--- src/rtl/n2t_pkg.sv ---
// n2t_pkg: shared word width and word type for the Hack-style datapath
package n2t_pkg;
    localparam int N2T_WORD_W = 16;
    typedef logic [N2T_WORD_W-1:0] n2t_word_t;
endpackage

--- src/rtl/n2t_mux_bit.sv ---
// n2t_mux_bit: one-bit two-input mux built from nand gates
module n2t_mux_bit (
    input  logic a,
    input  logic b,
    input  logic sel,
    output logic out
);
    logic sel_n, a_t, b_t, ab_t;
    nand g_inv (sel_n, sel, sel);
    nand g_a   (a_t, a, sel_n);
    nand g_b   (b_t, b, sel);
    // consensus term keeps out resolved when sel is unknown but a == b
    nand g_ab  (ab_t, a, b);
    nand g_or  (out, a_t, b_t, ab_t);
endmodule

--- src/rtl/n2t_mux16.sv ---
// n2t_mux16: word-wide gate-level mux with a registered copy of the selected word
module n2t_mux16
    import n2t_pkg::*;
#(
    parameter int WIDTH = N2T_WORD_W
) (
    input  logic             clk,
    input  logic             reset,
    input  logic [WIDTH-1:0] a,
    input  logic [WIDTH-1:0] b,
    input  logic             sel,
    output logic [WIDTH-1:0] out,
    output logic [WIDTH-1:0] out_q
);
    logic [WIDTH-1:0] out_d;
    for (genvar i = 0; i < WIDTH; i++) begin : g_bit
        n2t_mux_bit u_bit (
            .a   (a[i]),
            .b   (b[i]),
            .sel (sel),
            .out (out[i])
        );
    end
    always_comb out_d = reset ? '0 : out;
    always_ff @(posedge clk) out_q <= out_d;
endmodule

--- config.mk ---
export PLATFORM = ihp-sg13g2
export DESIGN_NAME = n2t_mux16
export DESIGN_NICKNAME = d
export VERILOG_FILES = /design/src/rtl/n2t_pkg.sv /design/src/rtl/n2t_mux_bit.sv /design/src/rtl/n2t_mux16.sv
export SDC_FILE = /design/constraint.sdc
export NUM_CORES = 1
export LEC_CHECK = 0
export BUFFER_PORTS_ARGS = -buffer_cell sg13g2_buf_2
export CAP_MARGIN = 30
export CORE_AREA = 18 18 81 84
export CTS_BUF_LIST = sg13g2_buf_8
export DETAILED_ROUTE_END_ITERATION = 10
export DIE_AREA = 0 0 99 102
export HOLD_SLACK_MARGIN = 0.05
export PLACE_DENSITY_LB_ADDON = 0.2
export REMOVE_ABC_BUFFERS = 1
export SYNTH_ARGS = -nofsm -noshare
export SYNTH_HDL_FRONTEND = slang
export SYNTH_HIERARCHICAL = 1
export SYNTH_SLANG_ARGS = --single-unit
--- constraint.sdc ---
create_clock -name clk -period 1.2 [get_ports clk]
set_clock_uncertainty 0.1 [all_clocks]
set_input_delay 0.24 -clock clk [delete_from_list [all_inputs] [get_ports clk]]
set_output_delay 0.24 -clock clk [all_outputs]
set_load 0.01 [all_outputs]
==> impl_metrics.tcl, run 1 <==
set metrics [dict create \
    synth_flop_cell "dfrbpq_1" \
    tns_ns 0 \
    rows 17 \
    worstSetupEndpointType "output pin" \
    grt_pass1_wl_microns 4608 \
    taps 0 \
    hold_viol 0 \
    layout.nets 176 \
    via_per_inst 4.158 \
    final_area_sq_mm 0.002121 \
    hold_path_end "out_q[1]" \
    regMostFlops "out_q" \
    syn_inst 50 \
    io_pins 67 \
    synthSimpleGateAreaFrac 0.1387 \
    cts_tree "done" \
    power_density_mw_per_mm2 656.1 \
    cts_buffers 5 \
    period_needed_ns 1.076 \
    finalCritPeriodShare 0.8964 \
    drc 0 \
    drt-initial-drc-count 27 \
    synth.avg_cell_area_sq_um 26.16 \
    clockBufferDepth 2 \
    antenna_found_initial 0 \
    diodes 0 \
    synthToLayoutAreaGrowth_pct 62.14 \
    routabilityCongestion 0.4924 \
    netlist_area_sq_mm 0.001308 \
    fmax_ghz 0.9297 \
    cts.hold.buffers_added 0 \
    power_mw 1.392 \
    synth-compound-area-share 0 \
    setup_viol 0 \
    synth_top_area_share 0.5992 \
    synth_mux_area_frac 0.2219 \
    slew_headroom 0.9106 \
    grt_max_degree 9 \
    ys_types 6 \
    synth_comb_area_leader "multiplexers" \
    ir_drop_v 0.002705 \
    synth_xor_area_frac 0 \
    cts-resized-gates 0 \
    die_width_microns 99 \
    clockRootBuffer "buf_8" \
    cts_setup_buffers 0 \
    start_util 0.3262 \
    power_leakage_nw 132.7 \
    holdPathStages 3 \
    detail_route.first_pass.iterations 4 \
    required_ns 0.86 \
    finish.utilization 0.5290 \
    crit_fanout 8 \
    track_usage 0.04610 \
    drv_fanout 0 \
    via_count 578 \
    post-place-cells 134 \
    final_cells 139 \
    clk_pin_slew_ns 0.02 \
    htree_num_levels 2 \
    startpoint "sel" \
    drive_above_1_share 0.5971 \
    largest_reg_flops 16 \
    worstHoldStart "a[1]" \
    dieArea_sq_mm 0.01010 \
    placed_area_sq_mm 0.002003 \
    routed_wl_microns 3297 \
    worst_pin_slew_ns 0.2241 \
    cp-start-kind "input port" \
    dieHeight_microns 102 \
    yosys_register_bits 16 \
    cap_violations 0 \
    reg.largest.list "out_q: 16 flops" \
    critPathArrivalTime_ns 0.74 \
    io_buffers 66 \
    wl_per_cell_microns 23.72 \
    maxSlewViolCount 0 \
    synth_area_leader_cell "dfrbpq_1" \
    synthTopCellsByArea "dfrbpq_1 (60%), mux2_1 (22%), nor2b_2 (9.7%), nor2b_1 (4.2%), buf_16 (3.5%)" \
    hp-class "in2reg" \
    coreArea_sq_mm 0.004010 \
    yosysSeqAreaShare 0.5992 \
    path_class "in2out" \
    gr-total-overflow 0 \
    grt_setup_unrepaired "no" \
    status "finished, final reports clean" \
    synth_warnings 19 \
    ant_nets 0 \
    cts.sinks 16 \
    yosys-top-cells-count "dfrbpq_1 (16), mux2_1 (16), nor2b_2 (10)" \
    grt_pass1_vias 624 \
    hpwl_microns 2954 \
]
-- worst max-delay path: stages --
cell	delay [ns]
buf_2	0.06
buf_2	0.14
mux2_1	0.21
buf_2	0.10
-- cell type report --
type                       count  area (sq um)
multi-input combinational     32         471.7
clock buffer                   5         117.9
sequential                    16         783.8
timing repair buffer          70         631.4
tie                           16         116.1
fill                         235          1889
-- metrics by stage --
step / worst slack, ns / hold slack (ns)
4_1_cts: 0.1131 / 0.2740
3_5_place_dp: 0.1161 / 0.3682
6_report: 0.1244 / 0.2800
3_3_place_gp: 0.1246 / 0.3686
5_1_grt: 0.08770 / 0.2762
2_1_floorplan: 0.4550 / 0.1904
-- power by group --
part / total (mW) / switching, mW / internal, mW
Sequential: 0.762 / 0.00414 / 0.758
Clock: 0.436 / 0.131 / 0.305
Combinational: 0.193 / 0.0771 / 0.116
-- metal layers --
metal   GRT usage  vias up  routed length (microns)
Metal1          -      345                        -
Metal2     0.1246      231                     2008
Metal3    0.06577        2                     1284
Metal4          0        0                        4
Metal5          0        -                        0
-- placed cells by master, fill, tap and decap left out, drive strengths merged --
| cell type | n |
|---|---|
| tiehi | 16 |
| dfrbpq | 16 |
| mux2 | 16 |
| nor2b | 16 |
| buf | 75 |
-- how the worst max path moves through the flow --
stage	end	slack, ns	cells past startpoint
finish	out[12]	0.12	4
global route	out[15]	0.09	4
CTS	out[15]	0.11	4
detailed placement	out[15]	0.12	4
global placement	out[5]	0.12	4
floorplan	out[10]	0.46	1
-- kinds of logic after synthesis --
logic type,count (synthesis)
AND/OR/NAND/NOR,16
other,1
buffers and inverters,1
flip-flops,16
multiplexers,16
No activity file was read; power rests on OpenSTA's default activity.
==> inputs of run 2 (changes only) <==
Settings changed: CELL_PAD_IN_SITES_DETAIL_PLACEMENT from default to 2, CELL_PAD_IN_SITES_GLOBAL_PLACEMENT from default to 2, CORE_AREA 18 18 81 84 to default, CORE_UTILIZATION from default to 27, CTS_CLUSTER_SIZE from default to 7, DIE_AREA 0 0 99 102 to default.
==> impl_metrics.tcl, run 2 (synthesis gave the netlist of run 1 again) <==
set metrics [dict create \
    status "finished, final reports clean" \
    clockRootBuffer "buf_8" \
    clockPowerShare 0.315 \
    reg.largest.list "out_q: 16 flops" \
    cap_violations 0 \
    regMostFlops "out_q" \
    synthToLayoutAreaGrowth_pct 62.55 \
    critPathArrivalTime_ns 0.74 \
    cts.sinks 16 \
    io_pins 67 \
    io_buffers 66 \
    cts_tree "done" \
    drive_above_1_share 0.5971 \
    diodes 0 \
    cts.hold.buffers_added 0 \
    maxSlewViolCount 0 \
    wl_per_cell_microns 26.60 \
    die_width_microns 104.6 \
    largest_reg_flops 16 \
    crit_fanout 8 \
    start_util 0.2782 \
    setup_viol 0 \
    track_usage 0.04960 \
    grt_max_degree 9 \
    hold_viol 0 \
    grt_setup_unrepaired "no" \
    ant_nets 0 \
    drc 0 \
    cell_internal_pwr_mw 1.180 \
    coreArea_sq_mm 0.004703 \
    antenna_found_initial 0 \
    holdPathStages 3 \
    final_cell_mix "buf_2 (67), mux2_1 (16), dfrbpq_1 (16), tiehi (16), nor2b_2 (10)" \
    finalCritPeriodShare 0.8967 \
    taps 0 \
    layout_commonest_cell "buf_2" \
    ff_latch_area_sq_um 783.8 \
    worstSetupEndpointType "output pin" \
    worst_pin_slew_ns 0.2105 \
    power_leakage_nw 168.1 \
    period_needed_ns 1.076 \
    drv_fanout 0 \
    slew_headroom 0.9160 \
    path_class "in2out" \
    dieArea_sq_mm 0.01094 \
    seqPwrFrac 0.545 \
    finish.utilization 0.4522 \
    routabilityCongestion 0.5456 \
    drt-initial-drc-count 16 \
    cts_setup_buffers 0 \
    rows 18 \
    fill_cells 331 \
    multiInputGateArea_sq_um 471.7 \
    via_count 600 \
    cp-start-kind "input port" \
    gr-total-overflow 0 \
    cts-resized-gates 0 \
    cts_buffers 5 \
    detail_route.first_pass.iterations 2 \
    pwr-share-comb 0.140 \
    hp-class "in2reg" \
    p_switching_mw 0.2186 \
    grt_pass1_vias 661 \
    swShare 0.1563 \
    ir_drop_v 0.003703 \
    power_density_mw_per_mm2 658.0 \
    htree_num_levels 2 \
    via_per_inst 4.317 \
    hpwl_microns 3275 \
    required_ns 0.86 \
    routed_wl_microns 3697 \
    clockBufferDepth 2 \
    grt_pass1_wl_microns 5342 \
    fmax_ghz 0.9294 \
    tns_ns 0 \
    dieHeight_microns 104.6 \
    layout.nets 176 \
    clk_pin_slew_ns 0.02 \
]
run 2: cell count changes in the layout (fill, tap and decap cells not counted):
cell   delta
buf_4     +1
buf_2     -1
run 2: critical path, stage by stage:
cell and delay [ns]:
buf_2 0.06, buf_2 0.14, mux2_1 0.20, buf_2 0.09
run 2: metrics by stage:
step / hold slack (ns) / cell area, sq um / setup slack [ns] / power [mW] / instances
final: 0.2798 / 2126 / 0.1240 / 1.399 / 139
after global routing: 0.2809 / 2126 / 0.08784 / 1.458 / 139
after CTS: 0.2762 / 2126 / 0.1184 / 1.415 / 139
after detailed placement: 0.3698 / 2009 / 0.1182 / 0.9670 / 134
after global placement: 0.3694 / 2009 / 0.1345 / 0.9607 / 134
after floorplan: 0.1904 / 1372 / 0.4550 / 0.8505 / 64
run 2: routing by layer:
layer	vias to the layer above	global-route usage	wire, microns
Metal2	247	0.1390	2225
Metal5	-	0	0
Metal1	347	-	-
Metal3	6	0.06877	1424
Metal4	0	0	47
run 2: power by group through the flow:
stage | Sequential, mW | Clock [mW] | Combinational [mW]
floorplan | 0.775 | 0 | 0.0753
global placement | 0.767 | 0 | 0.194
detailed placement | 0.767 | 0 | 0.200
CTS | 0.763 | 0.452 | 0.200
global route | 0.764 | 0.479 | 0.215
finish | 0.763 | 0.440 | 0.196
run 2: worst paths after layout:
check / startpoint / endpoint
worst max-delay path: sel / out[13]
worst min-delay path: b[2] / out_q[2]
run 2: layout make-up:
class | instances | area share
Tie cell | 16 | 0.05461
Multi-Input combinational cell | 32 | 0.2218
Clock buffer | 5 | 0.05546
Timing Repair Buffer | 70 | 0.2995
Sequential cell | 16 | 0.3686
